File: src/rtl/eeprom_pkg.sv
// eeprom_pkg: shared constants for the EEPROM BIST sequencer.
//   - iic_com command encodings driven on Start_Sig
//   - sequencer FSM state encoding
//   - pattern mode codes and the LFSR8 (x^8+x^6+x^5+x^4+1) step function
package eeprom_pkg;

  localparam logic [1:0] CMD_IDLE = 2'b00;
  localparam logic [1:0] CMD_WR   = 2'b01;
  localparam logic [1:0] CMD_RD   = 2'b10;

  typedef enum logic [2:0] {
    S_IDLE    = 3'd0,
    S_WR_REQ  = 3'd1,
    S_WR_WAIT = 3'd2,
    S_RD_REQ  = 3'd3,
    S_RD_CHK  = 3'd4,
    S_FIN     = 3'd5
  } state_e;

  localparam logic [1:0] PAT_FIXED = 2'd0;
  localparam logic [1:0] PAT_INC   = 2'd1;
  localparam logic [1:0] PAT_LFSR  = 2'd2;
  localparam logic [1:0] PAT_INV   = 2'd3;

  // Fibonacci form, shifting left: feedback is the XOR of bits 7,5,4,3.
  localparam logic [7:0] LFSR_TAPS = 8'hB8;

  function automatic logic [7:0] lfsr_next(input logic [7:0] s);
    return {s[6:0], ^(s & LFSR_TAPS)};
  endfunction

endpackage

File: src/rtl/eeprom_pat_gen.sv
// eeprom_pat_gen: test-pattern generator for the BIST sequencer.
// Produces pat(i) for the current index i; the sequencer pulses restart at the
// start of each pass (i=0) and step whenever it advances the index, so the
// write and read passes see the identical sequence.
// Ports:
//   clk, rst   clock / synchronous active-high reset
//   mode       pattern select (PAT_FIXED, PAT_INC, PAT_LFSR, PAT_INV)
//   restart    return to index 0 (wins over step)
//   step       advance to the next index
//   pat        pattern byte for the current index
module eeprom_pat_gen #(
  parameter int         DATA_W = 8,
  parameter logic [7:0] SEED   = 8'h12
) (
  input  logic              clk,
  input  logic              rst,
  input  logic [1:0]        mode,
  input  logic              restart,
  input  logic              step,
  output logic [DATA_W-1:0] pat
);
  import eeprom_pkg::*;

  // An all-zero LFSR would lock up, so it is seeded with 1 instead.
  localparam logic [7:0] LFSR_INIT = (SEED == 8'h00) ? 8'h01 : SEED;

  logic [DATA_W-1:0] cnt_q, cnt_d;
  logic [7:0]        lfsr_q, lfsr_d;

  always_comb begin
    cnt_d  = cnt_q;
    lfsr_d = lfsr_q;
    if (restart) begin
      cnt_d  = '0;
      lfsr_d = LFSR_INIT;
    end else if (step) begin
      cnt_d  = cnt_q + 1'b1;
      lfsr_d = lfsr_next(lfsr_q);
    end
  end

  always_ff @(posedge clk) begin
    if (rst) begin
      cnt_q  <= '0;
      lfsr_q <= LFSR_INIT;
    end else begin
      cnt_q  <= cnt_d;
      lfsr_q <= lfsr_d;
    end
  end

  always_comb begin
    pat = DATA_W'(SEED);
    case (mode)
      PAT_FIXED: pat = DATA_W'(SEED);
      PAT_INC:   pat = DATA_W'(SEED) + cnt_q;
      PAT_LFSR:  pat = DATA_W'(lfsr_q);
      PAT_INV:   pat = DATA_W'(~SEED) + cnt_q;
      default:   pat = DATA_W'(SEED);
    endcase
  end

endmodule

File: src/rtl/eeprom_bist_seq.sv
// eeprom_bist_seq: EEPROM built-in self-test sequencer driving an iic_com
// Start_Sig/Done_Sig byte engine. Writes a pattern to NUM_BYTES consecutive
// addresses (waiting tWR after each), reads every byte back, compares, and
// reports pass/fail, a saturating error count and the first failing address.
// Ports:
//   CLK, RST      clock / synchronous active-high reset (also resets iic_com)
//   Run, Mode     start pulse and pattern select (latched on Run)
//   Start_Sig     iic_com command: 01 write, 10 read, 00 idle
//   Addr_Sig      byte address, WrData write byte
//   RdData        read byte, valid with Done_Sig
//   Done_Sig      iic_com transaction complete
//   Busy          test running
//   Pass, Fail    result of the last test
//   Timeout       last test aborted waiting for Done_Sig
//   Err_Cnt       mismatch count (saturating), Fail_Addr first mismatch address
module eeprom_bist_seq #(
  parameter int         ADDR_W    = 8,
  parameter int         DATA_W    = 8,
  parameter int         NUM_BYTES = 16,
  parameter int         BASE_ADDR = 0,
  parameter logic [7:0] SEED      = 8'h12,
  parameter int         TWR_CYC   = 250000,
  parameter int         TO_CYC    = 1000000
) (
  input  logic              CLK,
  input  logic              RST,
  input  logic              Run,
  input  logic [1:0]        Mode,
  output logic [1:0]        Start_Sig,
  output logic [ADDR_W-1:0] Addr_Sig,
  output logic [DATA_W-1:0] WrData,
  input  logic [DATA_W-1:0] RdData,
  input  logic              Done_Sig,
  output logic              Busy,
  output logic              Pass,
  output logic              Fail,
  output logic              Timeout,
  output logic [ADDR_W:0]   Err_Cnt,
  output logic [ADDR_W-1:0] Fail_Addr
);
  import eeprom_pkg::*;

  localparam int IDX_W   = ADDR_W + 1;
  localparam int TMR_MAX = (TWR_CYC > TO_CYC) ? TWR_CYC : TO_CYC;
  localparam int TMR_W   = $clog2(TMR_MAX + 1);

  localparam logic [IDX_W-1:0] LAST_IDX = IDX_W'(NUM_BYTES - 1);
  // WR_WAIT runs with the timer at 0..TWR_CYC: TWR_CYC idle cycles plus the
  // cycle that advances the index.
  localparam logic [TMR_W-1:0] TWR_LAST = TMR_W'(TWR_CYC);
  // A request times out in its TO_CYC-th cycle without Done_Sig.
  localparam logic [TMR_W-1:0] TO_LAST  = TMR_W'(TO_CYC - 1);
  localparam logic [ADDR_W:0]  ERR_MAX  = '1;

  state_e              state_q, state_d;
  logic [IDX_W-1:0]    idx_q, idx_d;
  logic [TMR_W-1:0]    tmr_q, tmr_d;
  logic [1:0]          mode_q, mode_d;
  logic [DATA_W-1:0]   rd_q, rd_d;
  logic [ADDR_W:0]     err_q, err_d;
  logic [ADDR_W-1:0]   faddr_q, faddr_d;
  logic                busy_q, busy_d;
  logic                pass_q, pass_d;
  logic                fail_q, fail_d;
  logic                to_q, to_d;

  logic                pat_restart, pat_step;
  logic [DATA_W-1:0]   pat;
  logic [ADDR_W-1:0]   cur_addr;

  // Address wraps naturally modulo 2**ADDR_W.
  assign cur_addr = ADDR_W'(BASE_ADDR) + idx_q[ADDR_W-1:0];

  eeprom_pat_gen #(
    .DATA_W (DATA_W),
    .SEED   (SEED)
  ) u_pat (
    .clk     (CLK),
    .rst     (RST),
    .mode    (mode_q),
    .restart (pat_restart),
    .step    (pat_step),
    .pat     (pat)
  );

  always_comb begin
    state_d     = state_q;
    idx_d       = idx_q;
    tmr_d       = tmr_q;
    mode_d      = mode_q;
    rd_d        = rd_q;
    err_d       = err_q;
    faddr_d     = faddr_q;
    busy_d      = busy_q;
    pass_d      = pass_q;
    fail_d      = fail_q;
    to_d        = to_q;
    pat_restart = 1'b0;
    pat_step    = 1'b0;

    case (state_q)
      S_IDLE: begin
        if (Run) begin
          mode_d      = Mode;
          err_d       = '0;
          faddr_d     = '0;
          pass_d      = 1'b0;
          fail_d      = 1'b0;
          to_d        = 1'b0;
          idx_d       = '0;
          tmr_d       = '0;
          busy_d      = 1'b1;
          pat_restart = 1'b1;
          state_d     = S_WR_REQ;
        end
      end

      // Done_Sig is checked before expiry so a completion in the expiry
      // cycle still counts.
      S_WR_REQ, S_RD_REQ: begin
        if (Done_Sig) begin
          tmr_d = '0;
          if (state_q == S_RD_REQ) begin
            rd_d    = RdData;
            state_d = S_RD_CHK;
          end else begin
            state_d = S_WR_WAIT;
          end
        end else if (tmr_q == TO_LAST) begin
          tmr_d   = '0;
          to_d    = 1'b1;
          fail_d  = 1'b1;
          pass_d  = 1'b0;
          busy_d  = 1'b0;
          state_d = S_IDLE;
        end else begin
          tmr_d = tmr_q + 1'b1;
        end
      end

      S_WR_WAIT: begin
        if (tmr_q == TWR_LAST) begin
          tmr_d = '0;
          if (idx_q == LAST_IDX) begin
            idx_d       = '0;
            pat_restart = 1'b1;
            state_d     = S_RD_REQ;
          end else begin
            idx_d    = idx_q + 1'b1;
            pat_step = 1'b1;
            state_d  = S_WR_REQ;
          end
        end else begin
          tmr_d = tmr_q + 1'b1;
        end
      end

      S_RD_CHK: begin
        if (rd_q != pat) begin
          if (err_q != ERR_MAX) err_d = err_q + 1'b1;
          if (err_q == '0)      faddr_d = cur_addr;
        end
        if (idx_q == LAST_IDX) begin
          state_d = S_FIN;
        end else begin
          idx_d    = idx_q + 1'b1;
          pat_step = 1'b1;
          state_d  = S_RD_REQ;
        end
      end

      S_FIN: begin
        pass_d  = (err_q == '0);
        fail_d  = (err_q != '0);
        busy_d  = 1'b0;
        state_d = S_IDLE;
      end

      default: state_d = S_IDLE;
    endcase
  end

  always_ff @(posedge CLK) begin
    if (RST) begin
      state_q <= S_IDLE;
      idx_q   <= '0;
      tmr_q   <= '0;
      mode_q  <= '0;
      rd_q    <= '0;
      err_q   <= '0;
      faddr_q <= '0;
      busy_q  <= 1'b0;
      pass_q  <= 1'b0;
      fail_q  <= 1'b0;
      to_q    <= 1'b0;
    end else begin
      state_q <= state_d;
      idx_q   <= idx_d;
      tmr_q   <= tmr_d;
      mode_q  <= mode_d;
      rd_q    <= rd_d;
      err_q   <= err_d;
      faddr_q <= faddr_d;
      busy_q  <= busy_d;
      pass_q  <= pass_d;
      fail_q  <= fail_d;
      to_q    <= to_d;
    end
  end

  // Bus outputs decode straight from the state register; leaving a request
  // state drops Start_Sig to 00 for at least one cycle.
  always_comb begin
    Start_Sig = CMD_IDLE;
    Addr_Sig  = '0;
    WrData    = '0;
    if (state_q == S_WR_REQ) begin
      Start_Sig = CMD_WR;
      Addr_Sig  = cur_addr;
      WrData    = pat;
    end else if (state_q == S_RD_REQ) begin
      Start_Sig = CMD_RD;
      Addr_Sig  = cur_addr;
    end
  end

  assign Busy      = busy_q;
  assign Pass      = pass_q;
  assign Fail      = fail_q;
  assign Timeout   = to_q;
  assign Err_Cnt   = err_q;
  assign Fail_Addr = faddr_q;

endmodule
File: config.mk
export PLATFORM = ihp-sg13g2
export DESIGN_NAME = eeprom_bist_seq
export DESIGN_NICKNAME = d
export VERILOG_FILES = /design/src/rtl/eeprom_pkg.sv /design/src/rtl/eeprom_pat_gen.sv /design/src/rtl/eeprom_bist_seq.sv
export SDC_FILE = /design/constraint.sdc
export NUM_CORES = 1
export LEC_CHECK = 0
export BUFFER_PORTS_ARGS = -buffer_cell sg13g2_buf_1
export CAP_MARGIN = 20
export CORE_UTILIZATION = 48
export CTS_CLUSTER_DIAMETER = 80
export DETAILED_ROUTE_END_ITERATION = 6
export PLACE_DENSITY = 0.68
export SYNTH_ARGS = -nofsm -noshare
export SYNTH_HDL_FRONTEND = slang
export SYNTH_SLANG_ARGS = --single-unit
File: constraint.sdc
create_clock -name CLK -period 2.3 [get_ports CLK]
set_input_delay 0.345 -clock CLK [delete_from_list [all_inputs] [get_ports CLK]]
set_output_delay 0.345 -clock CLK [all_outputs]
set_load 0.05 [all_outputs]
==> metrics.txt, run 1 <==
# TYPE chip_impl_metric gauge
chip_impl_metric{name="placed_standard_cell_area",unit="mm2"} 0.00976
chip_impl_metric{name="first_pass_iters",unit=""} 4
chip_impl_metric{name="final_standard_cell_utilization_of_the_core",unit="%"} 56.2
chip_impl_metric{name="post_cts_setup_inserts",unit=""} 0
chip_impl_metric{name="antenna_found_initial",unit=""} 0
chip_impl_info{name="outcome",value="complete, but fails checks"} 1
chip_impl_metric{name="clk_latency",unit="ns"} 0.34
chip_impl_metric{name="worst_clock_skew",unit="ns"} 0.0109
chip_impl_metric{name="share_comb_of_total_power",unit="%"} 6.2
chip_impl_metric{name="worst-r2r-cell-count",unit=""} 12
chip_impl_metric{name="tightestPinTransition",unit="ns"} 0.540
chip_impl_metric{name="place.gp.congestion",unit=""} 0.472
chip_impl_metric{name="yosys.area_share.simple",unit="%"} 28.5
chip_impl_metric{name="static-leakage-power",unit="nW"} 526
chip_impl_metric{name="yosys_warnings",unit=""} 1
chip_impl_metric{name="number_of_cells_traversed_by_the_worst_hold_path",unit=""} 3
chip_impl_metric{name="initial_util",unit="%"} 50.1
chip_impl_metric{name="placementRows",unit=""} 35
chip_impl_metric{name="fanout_violations",unit=""} 1
chip_impl_metric{name="regToRegSetupSlack",unit="ns"} 0.20
chip_impl_info{name="cts_tree",value="done"} 1
chip_impl_metric{name="synthesis.area_per_instance",unit="um2"} 15.0
chip_impl_metric{name="crit_arrival",unit="ns"} 2.31
chip_impl_metric{name="synthesis.instances",unit=""} 603
chip_impl_metric{name="clk_transition_reported_paths",unit="ns"} 0.03
chip_impl_info{name="synth.top_cells.by_area",value="sg13g2_dfrbpq_1, sg13g2_nor2_1, sg13g2_nand2_1, sg13g2_xnor2_1, sg13g2_a21oi_1"} 1
chip_impl_metric{name="setup_viol_count_final",unit=""} 0
chip_impl_metric{name="design.final.nets",unit=""} 756
chip_impl_metric{name="filler_cell_count",unit=""} 1046
chip_impl_metric{name="place_hpwl",unit="um"} 13300
chip_impl_metric{name="gr-total-overflow",unit=""} 0
chip_impl_metric{name="fmax_achieved",unit="GHz"} 0.476
chip_impl_info{name="synth.cells.most_frequent",value="sg13g2_dfrbpq_1, sg13g2_nor2_1, sg13g2_nand2_1"} 1
chip_impl_metric{name="detail-route-antenna-nets",unit=""} 0
chip_impl_metric{name="routed_via_density",unit=""} 5.91
chip_impl_info{name="ctsRootBufferMaster",value="sg13g2_buf_4"} 1
chip_impl_metric{name="p_switching",unit="mW"} 0.500
chip_impl_info{name="critical_path_class",value="reg -> reg"} 1
chip_impl_metric{name="groute.usage.overall",unit="%"} 7.85
chip_impl_metric{name="netlist-cell-type-count",unit=""} 39
chip_impl_metric{name="grt_pass1_wl",unit="um"} 26700
chip_impl_metric{name="period_minus_slack",unit="ns"} 2.10
chip_impl_metric{name="grt_max_degree",unit=""} 17
chip_impl_metric{name="cts.sink_count",unit=""} 79
chip_impl_metric{name="final-hold-violation-count",unit=""} 0
chip_impl_info{name="worst_hold_endpoint",value="rd_q[0]$_SDFFE_PP0P_"} 1
chip_impl_info{name="violations",value="max-fanout violations"} 1
chip_impl_info{name="yosysMostFrequentCell",value="sg13g2_dfrbpq_1"} 1
chip_impl_metric{name="drt_iter0_drc",unit=""} 327
chip_impl_metric{name="synth_seq_area_share",unit="%"} 42.7
chip_impl_metric{name="area_growth",unit="%"} 12.1
chip_impl_metric{name="number_of_cts_inserted_buffers",unit=""} 17
chip_impl_info{name="postSynth.topFlopCell",value="sg13g2_dfrbpq_1"} 1
chip_impl_info{name="timing.rr.end",value="Err_Cnt[1]$_SDFFE_PP0P_"} 1
chip_impl_metric{name="drv_slew",unit=""} 0
chip_impl_metric{name="p_total",unit="mW"} 2.95
chip_impl_metric{name="clock_tree.buffer_depth",unit=""} 2
chip_impl_metric{name="die_x",unit="um"} 172
chip_impl_metric{name="intPower",unit="mW"} 2.45
chip_impl_metric{name="io_buffer_count",unit=""} 52
chip_impl_metric{name="core_area",unit="mm2"} 0.0181
chip_impl_metric{name="power.share.clock",unit="%"} 30.2
chip_impl_metric{name="fp.dieH",unit="um"} 172
chip_impl_metric{name="num_vias",unit=""} 4378
chip_impl_metric{name="tap-cell-count",unit=""} 0
chip_impl_metric{name="area_occupied_by_multi_input_gates",unit="mm2"} 0.00456
chip_impl_metric{name="netlist.area_leader.share",unit="%"} 42.7
chip_impl_metric{name="yosys-mux-area-fraction",unit="%"} 4.12
chip_impl_metric{name="ys_seq_elements",unit=""} 79
chip_impl_metric{name="netSwitchingFraction",unit="%"} 17.0
chip_impl_metric{name="residual_drc",unit=""} 0
chip_impl_info{name="main_combinational_cell_family_by_area_after_synthesis",value="simple AND/OR/NAND/NOR gates"} 1
chip_impl_metric{name="timing.setup.tns",unit="ns"} 0
chip_impl_info{name="rr_startpoint",value="mode_q[1]$_SDFFE_PP0P_"} 1
chip_impl_metric{name="grt_pass1_vias",unit=""} 4285
chip_impl_info{name="worstSetupEndpointType",value="flop"} 1
chip_impl_metric{name="num_antenna_cells",unit=""} 0
chip_impl_metric{name="final-seq-area",unit="mm2"} 0.00387
chip_impl_info{name="netlist.top_cell.by_area",value="sg13g2_dfrbpq_1"} 1
chip_impl_metric{name="wire_per_inst",unit="um"} 22.7
chip_impl_metric{name="final.period_utilization",unit="%"} 91.3
chip_impl_info{name="worst_hold_path_type",value="in -> reg"} 1
chip_impl_metric{name="wl_metal2",unit="um"} 9090
chip_impl_metric{name="post_synth_xor_area_fraction",unit="%"} 6.25
chip_impl_metric{name="ctsHtreeMaxLevel",unit=""} 4
chip_impl_metric{name="timing.critical_path.fanout_max",unit=""} 7
chip_impl_metric{name="fp.dieArea",unit="mm2"} 0.0297
chip_impl_metric{name="num_io_pins",unit=""} 53
chip_impl_metric{name="wl_metal4",unit="um"} 586
chip_impl_metric{name="power-per-cell-area",unit="mW/mm2"} 290
chip_impl_metric{name="pwr-share-seq",unit="%"} 63.6
chip_impl_metric{name="finalWirelength",unit="um"} 16800
chip_impl_metric{name="slew-limit-headroom",unit="%"} 78.5
chip_impl_metric{name="post_synth_instance_area",unit="mm2"} 0.00906
chip_impl_info{name="hp_start",value="RdData[0]"} 1
chip_impl_metric{name="metal3_length",unit="um"} 7150
chip_impl_metric{name="proportion_of_layout_cells_with_a_drive_suffix_above_1",unit="%"} 5.67
chip_impl_info{name="worst_setup_path_start_kind",value="flop"} 1
chip_impl_metric{name="irDropWorstVdd",unit="mV"} 41.5
chip_impl_metric{name="maxCapViolCount",unit=""} 0
chip_impl_info{name="rsz_0062_raised_after_global_routing",value="no"} 1
chip_impl_metric{name="synth_compound_gate_area_share",unit="%"} 11.4
chip_impl_metric{name="postLayoutCellArea",unit="mm2"} 0.0102
chip_impl_metric{name="critical_path_required",unit="ns"} 2.51
-- worst max-delay path by stage --
stage / from / to
after global routing: u_pat.cnt_q[1]$_SDFFE_PP0P_ / Err_Cnt[1]$_SDFFE_PP0P_
after global placement: mode_q[1]$_SDFFE_PP0P_ / Err_Cnt[1]$_SDFFE_PP0P_
after CTS: state_q[0]$_SDFFE_PP0P_ / WrData[4]
final: mode_q[1]$_SDFFE_PP0P_ / Err_Cnt[1]$_SDFFE_PP0P_
after detailed placement: u_pat.cnt_q[1]$_SDFFE_PP0P_ / Fail_Addr[0]$_SDFFE_PP0P_
after floorplan: u_pat.cnt_q[1]$_SDFFE_PP0P_ / Err_Cnt[5]$_SDFFE_PP0P_
-- logic make-up after synthesis --
logic type             count (synthesis)
other                                  1
AND/OR/NAND/NOR                      294
XOR/XNOR                              39
AO/OA/AOI/OAI                        100
multiplexers                          20
buffers and inverters                 70
flip-flops                            79
-- layer usage --
layer | GRT usage, % | part of all wire (%)
Metal5 | 0 | 0
Metal4 | 0.0153 | 3.5
Metal3 | 11.7 | 42
Metal2 | 20.7 | 54
-- power groups by stage --
stage | logic (mW) | clock network (mW) | registers [mW]
floorplan | 0.147 | 0 | 1.89
global placement | 0.179 | 0 | 1.89
detailed placement | 0.181 | 0 | 1.89
CTS | 0.181 | 0.913 | 1.87
global route | 0.205 | 0.970 | 1.87
finish | 0.184 | 0.890 | 1.87
-- critical path, cell delays in order, from the launching register on --
cell	delay [ns]
sg13g2_dfrbpq_1	0.25
sg13g2_buf_2	0.16
sg13g2_inv_2	0.07
sg13g2_o21ai_1	0.23
sg13g2_o21ai_1	0.14
sg13g2_a221oi_1	0.12
sg13g2_and4_1	0.19
sg13g2_nand4_1	0.15
sg13g2_o21ai_1	0.12
sg13g2_buf_2	0.16
sg13g2_buf_1	0.13
sg13g2_mux2_2	0.20
sg13g2_a21oi_2	0.06
-- cell usage in the layout, fill, tap and decap left out --
| cell type | count |
|---|---|
| sg13g2_tiehi | 79 |
| sg13g2_xnor2_1 | 28 |
| sg13g2_inv_2 | 4 |
| sg13g2_and2_1 | 32 |
| sg13g2_nor2_2 | 3 |
| sg13g2_buf_2 | 2 |
| sg13g2_buf_1 | 78 |
| sg13g2_inv_1 | 29 |
| sg13g2_nor4_1 | 5 |
| sg13g2_a221oi_1 | 7 |
| sg13g2_dfrbpq_1 | 79 |
| sg13g2_and4_1 | 4 |
| sg13g2_nor2b_2 | 1 |
| sg13g2_nor2_1 | 67 |
| sg13g2_mux2_2 | 6 |
| sg13g2_nor2b_1 | 14 |
| sg13g2_nand2b_1 | 8 |
| sg13g2_nand3_1 | 26 |
| sg13g2_a21oi_2 | 6 |
| sg13g2_buf_4 | 1 |
| sg13g2_or3_2 | 1 |
| sg13g2_o21ai_1 | 27 |
| sg13g2_or2_1 | 9 |
| sg13g2_mux2_1 | 14 |
| sg13g2_or2_2 | 1 |
| sg13g2_a21o_1 | 8 |
| sg13g2_xor2_1 | 11 |
| sg13g2_a21o_2 | 1 |
| sg13g2_nand4_1 | 13 |
| sg13g2_nor3_1 | 22 |
| sg13g2_and3_1 | 7 |
| sg13g2_a21oi_1 | 41 |
| sg13g2_or4_1 | 2 |
| sg13g2_or3_1 | 5 |
| sg13g2_a22oi_1 | 10 |
| sg13g2_nand2_1 | 65 |
| sg13g2_nand3b_1 | 9 |
| sg13g2_buf_8 | 16 |
-- state kept, by name, summed over array words and instances, names as in the netlist --
register      flops
tmr_q            20
u_pat.cnt_q       8
rd_q              8
Fail              1
Fail_Addr         8
state_q           3
idx_q             9
mode_q            2
Err_Cnt           9
Timeout           1
u_pat.lfsr_q      8
Busy              1
Pass              1
-- final cells by class --
class,count,area share [%]
repair buffers,80,5.75
tie cells,79,5.64
inverters,32,1.79
flip-flops and latches,79,38.1
multi-input cells,453,44.8
clock inverters,1,0.0536
clock buffers,17,3.86
-- timing repair --
action                                  in CTS  in global routing
hold buffers                                 0                  0
resized for setup                            0                  1
endpoints found under the setup margin       0                  1
-- through the flow --
stage | cells | hold WS (ns) | worst slack [ns]
floorplan | 681 | 0.274 | 0.612
global placement | 723 | 0.291 | 0.273
detailed placement | 723 | 0.298 | 0.239
CTS | 741 | 0.171 | 0.137
global route | 741 | 0.173 | 0.0385
finish | 741 | 0.185 | 0.200
(Power assumes the default switching activity.)
==> run 2, diff against run 1 <==
--- a/config.mk
+++ b/config.mk
@@ -8,6 +8,7 @@
 export BUFFER_PORTS_ARGS = -buffer_cell sg13g2_buf_1
 export CAP_MARGIN = 20
 export CORE_UTILIZATION = 48
+export CTS_BUF_LIST = sg13g2_buf_16
 export CTS_CLUSTER_DIAMETER = 80
 export DETAILED_ROUTE_END_ITERATION = 6
 export PLACE_DENSITY = 0.68
==> run 2 against run 1 <==
Net effect:
- the flow still finishes with violations (max-fanout violations)
- setup slack better by 0.013 ns
- non-clock buffer count unchanged
- worst hold slack better by 0.11 ns
- sequential share of layout area down 1.4 points
- cell count unchanged
- clock-buffer cell count unchanged
- power up 21%
- clock power up 70%
- flip-flop and latch count unchanged
- critical endpoint unchanged
- largest power group unchanged
- highest routed layer is now Metal5
==> metrics.txt, run 2 (synthesis gave the netlist of run 1 again) <==
# TYPE chip_impl_metric gauge
chip_impl_info{name="outcome",value="complete, but fails checks"} 1
chip_impl_info{name="violations",value="max-fanout violations"} 1
chip_impl_metric{name="fp.dieArea",unit="mm2"} 0.0297
chip_impl_metric{name="intPower",unit="mW"} 2.99
chip_impl_metric{name="p_switching",unit="mW"} 0.578
chip_impl_metric{name="die_x",unit="um"} 172
chip_impl_metric{name="power.share.clock",unit="%"} 42.2
chip_impl_metric{name="place.gp.congestion",unit=""} 0.472
chip_impl_info{name="worst_setup_path_start_kind",value="flop"} 1
chip_impl_metric{name="placed_standard_cell_area",unit="mm2"} 0.00976
chip_impl_metric{name="cts_resized",unit=""} 0
chip_impl_metric{name="fanout_violations",unit=""} 1
chip_impl_metric{name="postCtsHoldBufs",unit=""} 0
chip_impl_metric{name="area_growth",unit="%"} 16.3
chip_impl_metric{name="io_buffer_count",unit=""} 52
chip_impl_metric{name="metal3_length",unit="um"} 7080
chip_impl_metric{name="finalWirelength",unit="um"} 16700
chip_impl_metric{name="final-hold-violation-count",unit=""} 0
chip_impl_metric{name="wl_metal4",unit="um"} 530
chip_impl_metric{name="core_area",unit="mm2"} 0.0181
chip_impl_metric{name="antenna_found_initial",unit=""} 0
chip_impl_metric{name="timing.critical_path.fanout_max",unit=""} 7
chip_impl_metric{name="cts.sink_count",unit=""} 79
chip_impl_metric{name="fmax_achieved",unit="GHz"} 0.479
chip_impl_metric{name="residual_drc",unit=""} 0
chip_impl_info{name="worstSetupEndpointType",value="flop"} 1
chip_impl_info{name="worst_hold_path_type",value="reg -> reg"} 1
chip_impl_metric{name="slew-limit-headroom",unit="%"} 79.0
chip_impl_metric{name="ctsHtreeMaxLevel",unit=""} 4
chip_impl_metric{name="wire_per_inst",unit="um"} 22.5
chip_impl_metric{name="cp_slowest_stage_delay",unit="ns"} 0.25
chip_impl_metric{name="design.final.nets",unit=""} 756
chip_impl_metric{name="place_hpwl",unit="um"} 13300
chip_impl_metric{name="netSwitchingFraction",unit="%"} 16.2
chip_impl_metric{name="post_cts_setup_inserts",unit=""} 0
chip_impl_metric{name="maxCapViolCount",unit=""} 0
chip_impl_metric{name="num_vias",unit=""} 4347
chip_impl_metric{name="tightestPinTransition",unit="ns"} 0.528
chip_impl_info{name="timing.critical_path.max_delay_family",value="compound AO/OA/AOI/OAI gates"} 1
chip_impl_metric{name="worst_clock_skew",unit="ns"} 0.0127
chip_impl_metric{name="grt_pass1_wl",unit="um"} 26800
chip_impl_metric{name="irDropWorstVdd",unit="mV"} 56.8
chip_impl_metric{name="postLayoutCellArea",unit="mm2"} 0.0105
chip_impl_metric{name="area_occupied_by_multi_input_gates",unit="mm2"} 0.00455
chip_impl_metric{name="proportion_of_layout_cells_with_a_drive_suffix_above_1",unit="%"} 5.53
chip_impl_metric{name="drv_slew",unit=""} 0
chip_impl_metric{name="initial_util",unit="%"} 50.1
chip_impl_metric{name="num_io_pins",unit=""} 53
chip_impl_metric{name="timing.setup.tns",unit="ns"} 0
chip_impl_info{name="layout.cells.most_common_list",value="sg13g2_dfrbpq_1, sg13g2_tiehi, sg13g2_buf_1"} 1
chip_impl_metric{name="number_of_cts_inserted_buffers",unit=""} 17
chip_impl_metric{name="clk_latency",unit="ns"} 0.22
chip_impl_metric{name="clock_tree.buffer_depth",unit=""} 2
chip_impl_info{name="critPathMostFrequentCell",value="sg13g2_o21ai_1"} 1
chip_impl_metric{name="share_comb_of_total_power",unit="%"} 5.1
chip_impl_metric{name="static-leakage-power",unit="nW"} 517
chip_impl_metric{name="drt_iter0_drc",unit=""} 280
chip_impl_metric{name="setup_viol_count_final",unit=""} 0
chip_impl_metric{name="first_pass_iters",unit=""} 4
chip_impl_info{name="cp_slowest_cell",value="sg13g2_dfrbpq_1"} 1
chip_impl_metric{name="fp.dieH",unit="um"} 172
chip_impl_metric{name="critical_path_required",unit="ns"} 2.38
chip_impl_metric{name="groute.usage.overall",unit="%"} 7.87
chip_impl_info{name="cts_tree",value="done"} 1
chip_impl_metric{name="largest_reg_flops",unit=""} 20
chip_impl_metric{name="wl_metal2",unit="um"} 9050
chip_impl_metric{name="final-seq-area",unit="mm2"} 0.00387
chip_impl_metric{name="final.period_utilization",unit="%"} 90.8
chip_impl_info{name="ctsRootBufferMaster",value="sg13g2_buf_16"} 1
chip_impl_metric{name="grt_max_degree",unit=""} 17
chip_impl_metric{name="grt_pass1_vias",unit=""} 4292
chip_impl_metric{name="cp.buffers_inverters",unit=""} 4
chip_impl_metric{name="pwr-share-seq",unit="%"} 52.6
chip_impl_metric{name="period_minus_slack",unit="ns"} 2.09
chip_impl_info{name="largest_register",value="tmr_q"} 1
chip_impl_metric{name="clk_transition_reported_paths",unit="ns"} 0.02
chip_impl_metric{name="num_antenna_cells",unit=""} 0
chip_impl_info{name="critical_path_class",value="reg -> reg"} 1
chip_impl_metric{name="detail-route-antenna-nets",unit=""} 0
chip_impl_info{name="rsz_0062_raised_after_global_routing",value="no"} 1
chip_impl_metric{name="routed_via_density",unit=""} 5.87
chip_impl_metric{name="gr-total-overflow",unit=""} 0
chip_impl_metric{name="placementRows",unit=""} 35
chip_impl_metric{name="crit_arrival",unit="ns"} 2.17
chip_impl_info{name="cp_cell_sequence",value="buf_2 > inv_2 > o21ai_1 > o21ai_1 > a221oi_1 > and4_1 > nand4_1 > o21ai_1 > buf_2 > buf_1 > mux2_2 > a21oi_2"} 1
chip_impl_metric{name="filler_cell_count",unit=""} 1005
chip_impl_metric{name="tap-cell-count",unit=""} 0
chip_impl_metric{name="finish.cell_count_without_fillers",unit=""} 741
chip_impl_metric{name="fin_worst_hold_slack",unit="ns"} 0.300
chip_impl_metric{name="placedCellCount",unit=""} 723
chip_impl_metric{name="power-per-cell-area",unit="mW/mm2"} 339
-- run 2: cell count changes in the layout (fill, tap and decap cells not counted) --
| cell | delta |
|---|---|
| sg13g2_nor2_1 | +1 |
| sg13g2_nor2_2 | -1 |
| sg13g2_buf_4 | -1 |
| sg13g2_buf_8 | -16 |
| sg13g2_buf_16 | +17 |
-- run 2: area by class of cell --
type / count / share of cell area, %
inverter: 32 / 1.72
clock buffer: 17 / 7.32
timing repair buffer: 80 / 5.54
clock inverter: 1 / 0.0517
multi-input combinational: 453 / 43.2
sequential: 79 / 36.7
tie: 79 / 5.44
-- run 2: worst min-delay path: cells and delay by family, from the launching register on --
family | cells | cell delay [ns]
AOI/OAI and AO/OA | 1 | 0.05
and+or+nand+nor | 1 | 0.04
DFF | 1 | 0.17
-- run 2: path summary, 6_finish.rpt --
kind / slack, ns / from / cells after the start / to
setup reg to reg: 0.21 / mode_q[1]$_SDFFE_PP0P_ / 12 / Err_Cnt[1]$_SDFFE_PP0P_
setup / recovery: 0.21 / mode_q[1]$_SDFFE_PP0P_ / 12 / Err_Cnt[1]$_SDFFE_PP0P_
hold reg to reg: 0.30 / Timeout$_SDFFE_PP0P_ / 2 / Timeout$_SDFFE_PP0P_
hold / removal: 0.30 / Timeout$_SDFFE_PP0P_ / 2 / Timeout$_SDFFE_PP0P_
-- run 2: layer usage --
layer	vias up	track usage, %	share of wire, %
Metal5	-	0	0.24
Metal4	4	0.0153	3.2
Metal3	116	11.8	42
Metal2	1935	20.7	54
Metal1	2292	-	-
-- run 2: power groups by stage --
| stage | Clock, mW | Sequential [mW] | Combinational (mW) |
|---|---|---|---|
| 6_report | 1.51 | 1.88 | 0.184 |
| 2_1_floorplan | 0 | 1.89 | 0.147 |
| 3_5_place_dp | 0 | 1.89 | 0.181 |
| 4_1_cts | 1.54 | 1.88 | 0.181 |
| 3_3_place_gp | 0 | 1.89 | 0.179 |
| 5_1_grt | 1.59 | 1.88 | 0.205 |
-- run 2: per-stage QoR --
step	utilization, %	total power [mW]	worst slack [ns]
floorplan	-	2.04	0.612
detailed placement	53.9	2.07	0.239
global placement	53.9	2.07	0.273
global route	58.2	3.68	0.0209
CTS	58.2	3.60	0.222
finish	58.2	3.57	0.213
